File: src/rtl/edge_detect_bank.sv
// Multi-channel edge detector: synchroniser, per-channel deglitch filter, edge pulses, sticky flags and IRQ.
// Build option: define EDGE_DETECT_BANK_FILTER_EN to include the consecutive-sample filter.
module edge_detect_bank #(
    parameter int CHANNELS    = 8,
    parameter int SYNC_STAGES = 2,
    parameter int FILTER_LEN  = 4
) (
    input  logic                CLOCK,
    input  logic                RESET,
    input  logic [CHANNELS-1:0] LONG_SIGNAL,
    input  logic [CHANNELS-1:0] RISE_EN,
    input  logic [CHANNELS-1:0] FALL_EN,
    input  logic [CHANNELS-1:0] FLAG_CLEAR,
    output logic [CHANNELS-1:0] LEVEL,
    output logic [CHANNELS-1:0] EDGE_PULSE,
    output logic [CHANNELS-1:0] EVENT_FLAG,
    output logic                IRQ
);

`ifdef EDGE_DETECT_BANK_FILTER_EN
    localparam int FLEN_EFF = FILTER_LEN;
`else
    // Filter compiled out: behaves as a one-sample filter.
    localparam int FLEN_EFF = (FILTER_LEN >= 1) ? 1 : 1;
`endif
    localparam int WU  = SYNC_STAGES + FLEN_EFF;
    localparam int WUW = $clog2(WU + 1);

    typedef enum logic {ST_WARMUP, ST_RUN} state_e;

    state_e               state_q, state_d;
    logic [WUW-1:0]       wu_q, wu_d;
    logic [CHANNELS-1:0]  sync_q [SYNC_STAGES];
    logic [CHANNELS-1:0]  sync_out;
    logic [CHANNELS-1:0]  level_q, level_d;
    logic [CHANNELS-1:0]  pulse_q, pulse_d;
    logic [CHANNELS-1:0]  flag_q, flag_d;
    logic                 irq_q, irq_d;
    logic [CHANNELS-1:0]  rise, fall;
    logic                 warm;

    always_ff @(posedge CLOCK or negedge RESET) begin
        if (!RESET) begin
            for (int unsigned s = 0; s < SYNC_STAGES; s++) sync_q[s] <= '0;
        end else begin
            sync_q[0] <= LONG_SIGNAL;
            for (int unsigned s = 1; s < SYNC_STAGES; s++) sync_q[s] <= sync_q[s-1];
        end
    end

    assign sync_out = sync_q[SYNC_STAGES-1];

    always_ff @(posedge CLOCK or negedge RESET) begin
        if (!RESET) begin
            state_q <= ST_WARMUP;
            wu_q    <= WUW'(WU);
        end else begin
            state_q <= state_d;
            wu_q    <= wu_d;
        end
    end

    always_comb begin
        state_d = state_q;
        wu_d    = wu_q;
        case (state_q)
            ST_WARMUP: begin
                wu_d = wu_q - 1'b1;
                if (wu_q == WUW'(1)) state_d = ST_RUN;
            end
            ST_RUN: wu_d = '0;
            default: state_d = ST_WARMUP;
        endcase
    end

    assign warm = (state_q == ST_WARMUP);

`ifdef EDGE_DETECT_BANK_FILTER_EN
    localparam int CW = (FILTER_LEN > 1) ? $clog2(FILTER_LEN) : 1;

    logic [CW-1:0] cnt_q [CHANNELS];
    logic [CW-1:0] cnt_d [CHANNELS];

    always_ff @(posedge CLOCK or negedge RESET) begin
        if (!RESET) begin
            for (int unsigned i = 0; i < CHANNELS; i++) cnt_q[i] <= '0;
        end else begin
            cnt_q <= cnt_d;
        end
    end

    always_comb begin
        level_d = level_q;
        cnt_d   = cnt_q;
        for (int unsigned i = 0; i < CHANNELS; i++) begin
            if (warm) begin
                level_d[i] = sync_out[i];
                cnt_d[i]   = '0;
            end else if (sync_out[i] == level_q[i]) begin
                cnt_d[i] = '0;
            end else if (cnt_q[i] == CW'(FILTER_LEN - 1)) begin
                level_d[i] = ~level_q[i];
                cnt_d[i]   = '0;
            end else begin
                cnt_d[i] = cnt_q[i] + 1'b1;
            end
        end
    end
`else
    always_comb begin
        level_d = sync_out;
    end
`endif

    // Edges are judged on the LEVEL transition itself, so pulses are suppressed during warm-up.
    always_comb begin
        rise    = ~level_q & level_d;
        fall    = level_q & ~level_d;
        pulse_d = '0;
        flag_d  = '0;
        if (!warm) begin
            pulse_d = (rise & RISE_EN) | (fall & FALL_EN);
            flag_d  = pulse_d | (flag_q & ~FLAG_CLEAR);
        end
        irq_d = |flag_d;
    end

    always_ff @(posedge CLOCK or negedge RESET) begin
        if (!RESET) begin
            level_q <= '0;
            pulse_q <= '0;
            flag_q  <= '0;
            irq_q   <= 1'b0;
        end else begin
            level_q <= level_d;
            pulse_q <= pulse_d;
            flag_q  <= flag_d;
            irq_q   <= irq_d;
        end
    end

    assign LEVEL      = level_q;
    assign EDGE_PULSE = pulse_q;
    assign EVENT_FLAG = flag_q;
    assign IRQ        = irq_q;

endmodule

File: config.mk
export PLATFORM = ihp-sg13g2
export DESIGN_NAME = edge_detect_bank
export DESIGN_NICKNAME = d
export VERILOG_FILES = /design/src/rtl/edge_detect_bank.sv
export SDC_FILE = /design/constraint.sdc
export NUM_CORES = 1
export LEC_CHECK = 0
export ABC_AREA = 1
export BUFFER_PORTS_ARGS = -buffer_cell sg13g2_buf_2
export CAP_MARGIN = 20
export CORE_MARGIN = 17
export CORE_UTILIZATION = 45
export CTS_CLUSTER_SIZE = 5
export DETAILED_ROUTE_END_ITERATION = 16
export PLACE_DENSITY = 0.74
export REMOVE_ABC_BUFFERS = 1
export SETUP_SLACK_MARGIN = 0.4
export SLEW_MARGIN = 20
export SYNTH_ARGS = -nofsm -noshare
export SYNTH_HDL_FRONTEND = slang
export SYNTH_SLANG_ARGS = --single-unit
File: constraint.sdc
create_clock -name CLOCK -period 1.36 [get_ports CLOCK]
set_input_delay 0.204 -clock CLOCK [delete_from_list [all_inputs] [get_ports CLOCK]]
set_output_delay 0.204 -clock CLOCK [all_outputs]
set_load 0.05 [all_outputs]
==> out/qor.txt, run 1 <==
Max IR drop VDD -> 9.45 mV
Critical Path RT -> 1.47 ns
Fillers -> 314
YS warnings -> 1
final net count -> 248
n_diodes -> 0
Finished Layout Cells -> 216
Die Wd -> 115 um
RR Startpoint -> state_q$_DFF_PN0_
Tcrit/Tclk final -> 60.8%
Worst Hold Endpoint -> sync_q[14]$_DFF_PN0_
Distinct cells, synth -> 17
worst slew pin tran -> 0.223 ns
Mapped Cells -> 137
Inst Count DP -> 203
full die area -> 13300 um2
setup TNS -> 0 ns
layout cell share with drive strength beyond 1 -> 42.1%
Root Buffer -> buf_4
post-CTS setup buffer count -> 0
via count -> 1049
wl on Metal2 -> 2870 um
Initial Utilization -> 48.7%
Worst-path clk slew -> 0.04 ns
max-fanout violation count -> 0
DR WL Metal3 -> 2210 um
IO Port Bufs -> 58
DR pass1 iterations -> 4
DR iter-0 viols -> 54
WP data arrival -> 0.93 ns
total length of routed wires -> 5110 um
Hold Vio Cnt, Final -> 0
Core ar. -> 6100 um2
area post-placement -> 3540 um2
maximum root-to-sink buffer count -> 2
largest net degree at the start of global routing -> 9
TritonCTS Buffers -> 9
first-pass GRT wire length -> 7750 um
WL per Instance -> 23.6 um
placed wire-length estimate -> 4220 um
R2R Setup Slk -> 0.53 ns
pwr/cell area -> 700 nW/um2
Hold Crit Depth -> 1
Tap Count -> 0
CTS tree -> done
Routed Antenna Nets -> 0
Worst R2R End -> IRQ$_DFF_PN0_
skew final -> 0.00216 ns
hold_buf cts -> 0
Slew HR -> 91.1%
Worst Hold Class -> in2reg
Die Span Y -> 115 um
minimum clock period -> 0.827 ns
Slew Limit Fails -> 0
synthesized area per cell -> 21.7 um2
Hold Startpoint -> LONG_SIGNAL[6]
GR Overflow Total -> 0
register bit total from synthesis -> 44
endpoint class of the critical path -> register
Skew-Pair Late Insertion Delay -> 0.22 ns
Worst setup SP type -> register
clk sinks -> 44
LEAKAGE -> 0.174 uW
DRC errors left -> 0
worst reg-to-reg path cell count -> 6
CP max FO -> 8
DR vias/cell -> 4.86
wire length on Metal4 -> 23 um
Design Area, Final -> 3690 um2
Synth area leader -> dfrbpq_1
antenna violations before repair -> 0
outcome -> complete, no violations
Layout area overhead -> 24.5%
crit path kind -> reg2reg
Synth Cell Area -> 2970 um2
Top-Level Pins -> 59
Row Count -> 20
ranking of synthesized cells by area -> dfrbpq_1 73%, nand2_1 7.1%, nor2b_2 5.1%, inv_1 3.5%, nand3b_1 3.0%
Max-cap violations -> 0
RSZ-0062 raised after global routing -> no
vias in the first global route -> 1149
H-tree levels -> 3
share of the synthesized area in the top cell type -> 72.7%
Peak Freq -> 1210 MHz
GRT Overall Usage -> 5.66%
Resized Gates After CTS -> 0
# setup viols final -> 0
GP Congestion -> 0.515
post-synthesis sequential area ratio -> 72.7%
==> critical path, stage by stage, from the launching register on <==
cell and delay (ns):
dfrbpq_1 0.21, buf_2 0.14, nand3b_1 0.06, nor2b_2 0.12, nand2_1 0.07, nor2_1 0.06
nand2_1 0.05
==> placed cells by master (no fill, tap or decap), drive strengths merged <==
| master | synthesis | final |
|---|---|---|
| dfrbpq | 44 | 44 |
| o21ai | 1 | 1 |
| nor2b | 13 | 13 |
| a21oi | 5 | 5 |
| nand2 | 32 | 32 |
| nand3 | 2 | 2 |
| nand2b | 5 | 5 |
| nor2 | 2 | 2 |
| nor3 | 2 | 2 |
| nand3b | 7 | 7 |
| buf | 1 | 76 |
| inv | 23 | 27 |
==> power by group <==
group	switching (uW)	internal [uW]
sequential	23.3	1780
clock	265	251
combinational	166	100
total	454	2130
==> metrics by stage <==
stage / setup WS [ns] / hold WS, ns / power [uW] / utilization, %
final: 0.533 / 0.0640 / 2580 / 60.6
after global routing: 0.446 / 0.0366 / 2670 / 60.6
after CTS: 0.454 / 0.0554 / 2610 / 60.5
after detailed placement: 0.480 / 0.186 / 2090 / 58.0
after global placement: 0.507 / 0.185 / 2080 / 58.0
after floorplan: 0.510 / 0.184 / 1980 / -
==> cell families after synthesis <==
logic type | after synthesis | share of synthesized area [%]
AOI/OAI and AO/OA | 6 | 1.83
buffers and inverters | 24 | 5.26
DFF | 44 | 72.7
and+or+nand+nor | 63 | 20.2
==> metal layers <==
| metal | vias up | GRT usage [%] | part of all wire, % |
|---|---|---|---|
| Metal1 | 606 | - | - |
| Metal2 | 434 | 15.4 | 56 |
| Metal3 | 9 | 8.18 | 43 |
| Metal4 | 0 | 0 | 0.45 |
| Metal5 | - | 0 | 0 |
==> Yosys cell counts <==
cell	instances
a21oi_1	5
buf_8	1
dfrbpq_1	44
inv_1	19
inv_2	4
nand2_1	29
nand2_2	3
nand2b_1	5
nand3_1	2
nand3b_1	7
nor2_1	1
nor2_2	1
nor2b_1	1
nor2b_2	12
nor3_1	1
nor3_2	1
o21ai_1	1
==> worst max-delay path by stage <==
| stage | from | endpoint | slack, ns | cells after the start |
|---|---|---|---|---|
| 6_report | state_q$_DFF_PN0_ | IRQ$_DFF_PN0_ | 0.53 | 6 |
| 5_1_grt | state_q$_DFF_PN0_ | IRQ$_DFF_PN0_ | 0.45 | 6 |
| 4_1_cts | state_q$_DFF_PN0_ | IRQ$_DFF_PN0_ | 0.45 | 6 |
| 3_5_place_dp | state_q$_DFF_PN0_ | IRQ$_DFF_PN0_ | 0.48 | 6 |
| 3_3_place_gp | state_q$_DFF_PN0_ | IRQ$_DFF_PN0_ | 0.51 | 6 |
| 2_1_floorplan | LEVEL[5]$_DFF_PN0_ | IRQ$_DFF_PN0_ | 0.51 | 8 |
==> final cells by class <==
cell class                 instances  area (um2)  share of cell area [%]
clock buffer                       9         131                    3.54
clock inverter                     4        21.8                   0.590
timing repair buffer              67         597                    16.2
inverter                          23         132                    3.59
multi-input combinational         69         655                    17.7
sequential                        44        2160                    58.4
==> registers in the layout, indices dropped and copies added, names as in the netlist <==
signal / cells
sync_q: 8
state_q: 1
LEVEL: 8
wu_q: 2
level_d: 8
EDGE_PULSE: 8
IRQ: 1
EVENT_FLAG: 8
Note: power is estimated with default switching activity, not from simulation.
==> inputs of run 2 (changes only) <==
==> constraint.sdc (replaced) <==
create_clock -name CLOCK -period 0.9 [get_ports CLOCK]
set_input_delay 0.135 -clock CLOCK [delete_from_list [all_inputs] [get_ports CLOCK]]
set_output_delay 0.135 -clock CLOCK [all_outputs]
set_load 0.05 [all_outputs]
==> out/qor.txt, run 2 (synthesis gave the netlist of run 1 again) <==
DR pass1 iterations -> 4
Max IR drop VDD -> 8.87 mV
minimum clock period -> 0.802 ns
top sig layer -> Metal4
vias in the first global route -> 1291
CP delay by family, top -> simple AND/OR/NAND/NOR gates
CP max FO -> 7
Top-Level Pins -> 59
CP bufs+invs -> 1
Hold Startpoint -> FLAG_CLEAR[7]
CTS tree -> done
Fillers -> 238
antenna violations before repair -> 0
Peak Freq -> 1250 MHz
Finished Layout Cells -> 236
multi-input combinational cell area -> 719 um2
Routed Antenna Nets -> 0
GRT Overall Usage -> 6.48%
slowest stage delay, CP -> 0.23 ns
Inst Count DP -> 204
Slew HR -> 91.8%
Worst-path clk slew -> 0.05 ns
crit path cell chain -> buf_8, nand3b_1, nor2b_2, nand2_2, nor2_2, nand2_1
clk sinks -> 44
Core ar. -> 6100 um2
TritonCTS Buffers -> 9
max-fanout violation count -> 0
layout cell share with drive strength beyond 1 -> 56.8%
skew final -> 0.00384 ns
full die area -> 13300 um2
DR vias/cell -> 5.07
first-pass GRT wire length -> 8940 um
Tap Count -> 0
largest net degree at the start of global routing -> 9
maximum root-to-sink buffer count -> 2
Die Wd -> 115 um
Worst Hold Class -> in2reg
worst slew pin tran -> 0.207 ns
n_diodes -> 0
Row Count -> 20
DR iter-0 viols -> 74
placed wire-length estimate -> 4280 um
NetSw -> 765 uW
GR Overflow Total -> 0
Worst setup SP type -> register
RSZ-0062 raised after global routing -> yes
Tcrit/Tclk final -> 89.1%
LEAKAGE -> 0.154 uW
Sw Ratio -> 18.4%
Register Area -> 2190 um2
WP data arrival -> 0.91 ns
DR WL Metal3 -> 2430 um
setup TNS -> 0 ns
commonest cells after routing, fill and taps aside -> 36 x buf_2, 28 x buf_8, 23 x dfrbpq_1
final net count -> 268
Critical Path RT -> 1.01 ns
commonest non-fill, non-tap cell in the layout -> buf_2
Logic pwr share -> 13.9%
Slew Limit Fails -> 0
WL per Instance -> 25.6 um
wl on Metal2 -> 3480 um
Critical Path Start -> state_q$_DFF_PN0_
wire length on Metal4 -> 130 um
crit path kind -> reg2reg
Clock power frac -> 19.6%
Hold Vio Cnt, Final -> 0
H-tree levels -> 3
total length of routed wires -> 6040 um
Initial Utilization -> 48.7%
RR Startpoint -> state_q$_DFF_PN0_
DRC errors left -> 0
pwr/cell area -> 937 nW/um2
CP max stage cell -> dfrbpq_2
Die Span Y -> 115 um
internal power -> 3390 uW
Max-cap violations -> 0
Layout area overhead -> 49.5%
# setup viols final -> 0
Root Buffer -> buf_4
Seq pwr share -> 66.5%
endpoint class of the critical path -> register
outcome -> complete, no violations
GP Congestion -> 0.513
Skew-Pair Late Insertion Delay -> 0.22 ns
via count -> 1197
IO Port Bufs -> 58
-- run 2: cell type report --
cell class,instances,share of cell area (%)
timing repair buffer,87,27.8
clock inverter,4,0.491
sequential,44,49.4
multi-input combinational,69,16.2
inverter,23,3.11
clock buffer,9,2.94
-- run 2: what timing repair did --
item | CTS | global route
setup buffers | 4 | 7
resized for setup | 81 | 13
hold buffers | 8 | 0
hold endpoints to repair | 8 | 0
pin swaps | 11 | 6
setup endpoints to repair | 43 | 44
-- run 2: through the flow --
stage	util [%]	setup WS, ns	instance area, um2	total power, uW	hold slack [ns]
2_1_floorplan	-	0.0498	2940	2990	0.167
3_3_place_gp	58.5	0.115	3570	3150	0.186
3_5_place_dp	58.5	0.0734	3570	3160	0.184
4_1_cts	71.3	0.150	4340	4150	0.125
5_1_grt	72.8	0.0381	4440	4300	0.132
6_report	72.8	0.0983	4440	4160	0.137
-- run 2: final timing paths --
kind	end	slack (ns)	cells after the start
worst max-delay path	IRQ$_DFF_PN0_	0.1	6
worst min-delay path	EVENT_FLAG[7]$_DFF_PN0_	0.14	4
worst max register to register	IRQ$_DFF_PN0_	0.1	6
worst min register to register	level_d[1]$_DFF_PN0_	0.20	0
max in group asynchronous	level_d[2]$_DFF_PN0_	0.47	2
min in group asynchronous	wu_q[0]$_DFF_PN1_	0.15	1
-- run 2: worst reg2reg max path: cells and delay by family (launching register included) --
family                 cells  stage delay [ns]
buffers and inverters      1             0.10
DFF                        1             0.23
and+or+nand+nor            5             0.36
-- run 2: power by group through the flow --
stage,Sequential [uW],Clock (uW),Combinational [uW]
after floorplan,2880,0,106
after global placement,2740,0,405
after detailed placement,2750,0,415
after CTS,2760,829,557
after global routing,2770,921,612
final,2760,816,578
-- run 2: per-layer routing --
layer,track usage [%],up-vias
Metal4,0,0
Metal1,-,648
Metal3,9.27,24
Metal5,0,-
Metal2,17.7,525
==> inputs of run 3 (changes only) <==
==> constraint.sdc (replaced) <==
create_clock -name CLOCK -period 0.95 [get_ports CLOCK]
set_input_delay 0.1425 -clock CLOCK [delete_from_list [all_inputs] [get_ports CLOCK]]
set_output_delay 0.1425 -clock CLOCK [all_outputs]
set_load 0.05 [all_outputs]
==> out/qor.txt, run 3 (synthesis gave the netlist of run 1 again) <==
Die Span Y -> 115 um
Hold Vio Cnt, Final -> 0
Worst Hold Class -> in2reg
maximum root-to-sink buffer count -> 2
full die area -> 13300 um2
CTS tree -> done
Root Buffer -> buf_4
commonest non-fill, non-tap cell in the layout -> buf_2
worst slew pin tran -> 0.216 ns
Routed Antenna Nets -> 0
DR iter-0 viols -> 34
RSZ-0062 raised after global routing -> yes
vias in the first global route -> 1270
antenna violations before repair -> 0
LEAKAGE -> 0.151 uW
multi-input combinational cell area -> 742 um2
GP Congestion -> 0.513
Critical Path RT -> 0.81 ns
layout cell share with drive strength beyond 1 -> 61.0%
top sig layer -> Metal4
WL per Instance -> 23.8 um
pwr/cell area -> 876 nW/um2
Max-cap violations -> 0
Design Power -> 3930 uW
Max IR drop VDD -> 7.52 mV
DRC errors left -> 0
Fillers -> 237
Worst setup SP type -> register
endpoint class of the critical path -> output port
skew final -> 0.00605 ns
Top-Level Pins -> 59
setup TNS -> 0 ns
DR pass1 iterations -> 4
Core ar. -> 6100 um2
outcome -> complete, no violations
max-fanout violation count -> 0
largest net degree at the start of global routing -> 9
GRT Overall Usage -> 6.22%
Peak Freq -> 1310 MHz
Slew Limit Fails -> 0
clk sinks -> 44
H-tree levels -> 3
Tcrit/Tclk final -> 80.6%
Slew HR -> 91.4%
Tap Count -> 0
WP data arrival -> 0.62 ns
CP max FO -> 3
Initial Utilization -> 48.7%
GR Overflow Total -> 0
# setup viols final -> 0
minimum clock period -> 0.766 ns
placed wire-length estimate -> 4090 um
Die Wd -> 115 um
DR vias/cell -> 4.89
IO Port Bufs -> 58
first-pass GRT wire length -> 8670 um
Layout area overhead -> 51.2%
Row Count -> 20
Worst-path clk slew -> 0.04 ns
via count -> 1179
commonest cells after routing, fill and taps aside -> 37 x buf_2, 26 x buf_8, 25 x dfrbpq_2
Register Area -> 2200 um2
final net count -> 273
crit path kind -> reg2out
DR WL Metal3 -> 2280 um
wire length on Metal4 -> 12 um
wl on Metal2 -> 3450 um
total length of routed wires -> 5740 um
n_diodes -> 0
Skew-Pair Late Insertion Delay -> 0.22 ns
TritonCTS Buffers -> 9
run 3: layout make-up:
type | instances | share of cell area (%)
sequential | 44 | 49.1
multi-input combinational | 69 | 16.5
clock buffer | 9 | 2.91
timing repair buffer | 92 | 27.8
inverter | 23 | 3.20
clock inverter | 4 | 0.485
run 3: through the flow:
stage | cell area, um2 | setup WS (ns) | hold WS, ns | cells | utilization [%]
floorplan | 2940 | 0.0998 | 0.175 | 136 | -
global placement | 3560 | 0.147 | 0.185 | 205 | 58.4
detailed placement | 3560 | 0.127 | 0.187 | 205 | 58.4
CTS | 4350 | 0.207 | 0.117 | 236 | 71.4
global route | 4490 | 0.139 | 0.122 | 241 | 73.6
finish | 4490 | 0.184 | 0.138 | 241 | 73.6
run 3: what timing repair did:
action	in CTS	in global routing
endpoints found under the hold margin	8	0
hold buffers	8	0
setup endpoints to repair	43	44
pin swaps	7	7
setup buffers	10	5
gates resized for setup	80	29
run 3: final timing paths:
path                                      start                      end  depth (start not counted)  slack [ns]
max                          LEVEL[7]$_DFF_PN0_                 LEVEL[7]                          2        0.18
min                               FLAG_CLEAR[7]  EVENT_FLAG[7]$_DFF_PN0_                          4        0.14
max reg2reg                  LEVEL[3]$_DFF_PN0_            IRQ$_DFF_PN0_                          8        0.20
min reg2reg                sync_q[10]$_DFF_PN0_     level_d[2]$_DFF_PN0_                          0        0.20
max in group asynchronous                 RESET     level_d[3]$_DFF_PN0_                          3        0.47
min in group asynchronous                 RESET  EVENT_FLAG[0]$_DFF_PN0_                          1        0.15
run 3: per-layer routing:
layer | track usage (%) | vias up
Metal4 | 0 | 0
Metal5 | 0 | -
Metal3 | 9.13 | 6
Metal1 | - | 660
Metal2 | 16.7 | 513
run 3: worst max-delay path: stages, from the launching register on:
cell and delay (ns):
dfrbpq_2 0.20, buf_1 0.10, buf_8 0.10
run 3: power by group:
group          switching, uW  internal [uW]
registers               51.3           2570
logic                    263            287
clock network            395            361
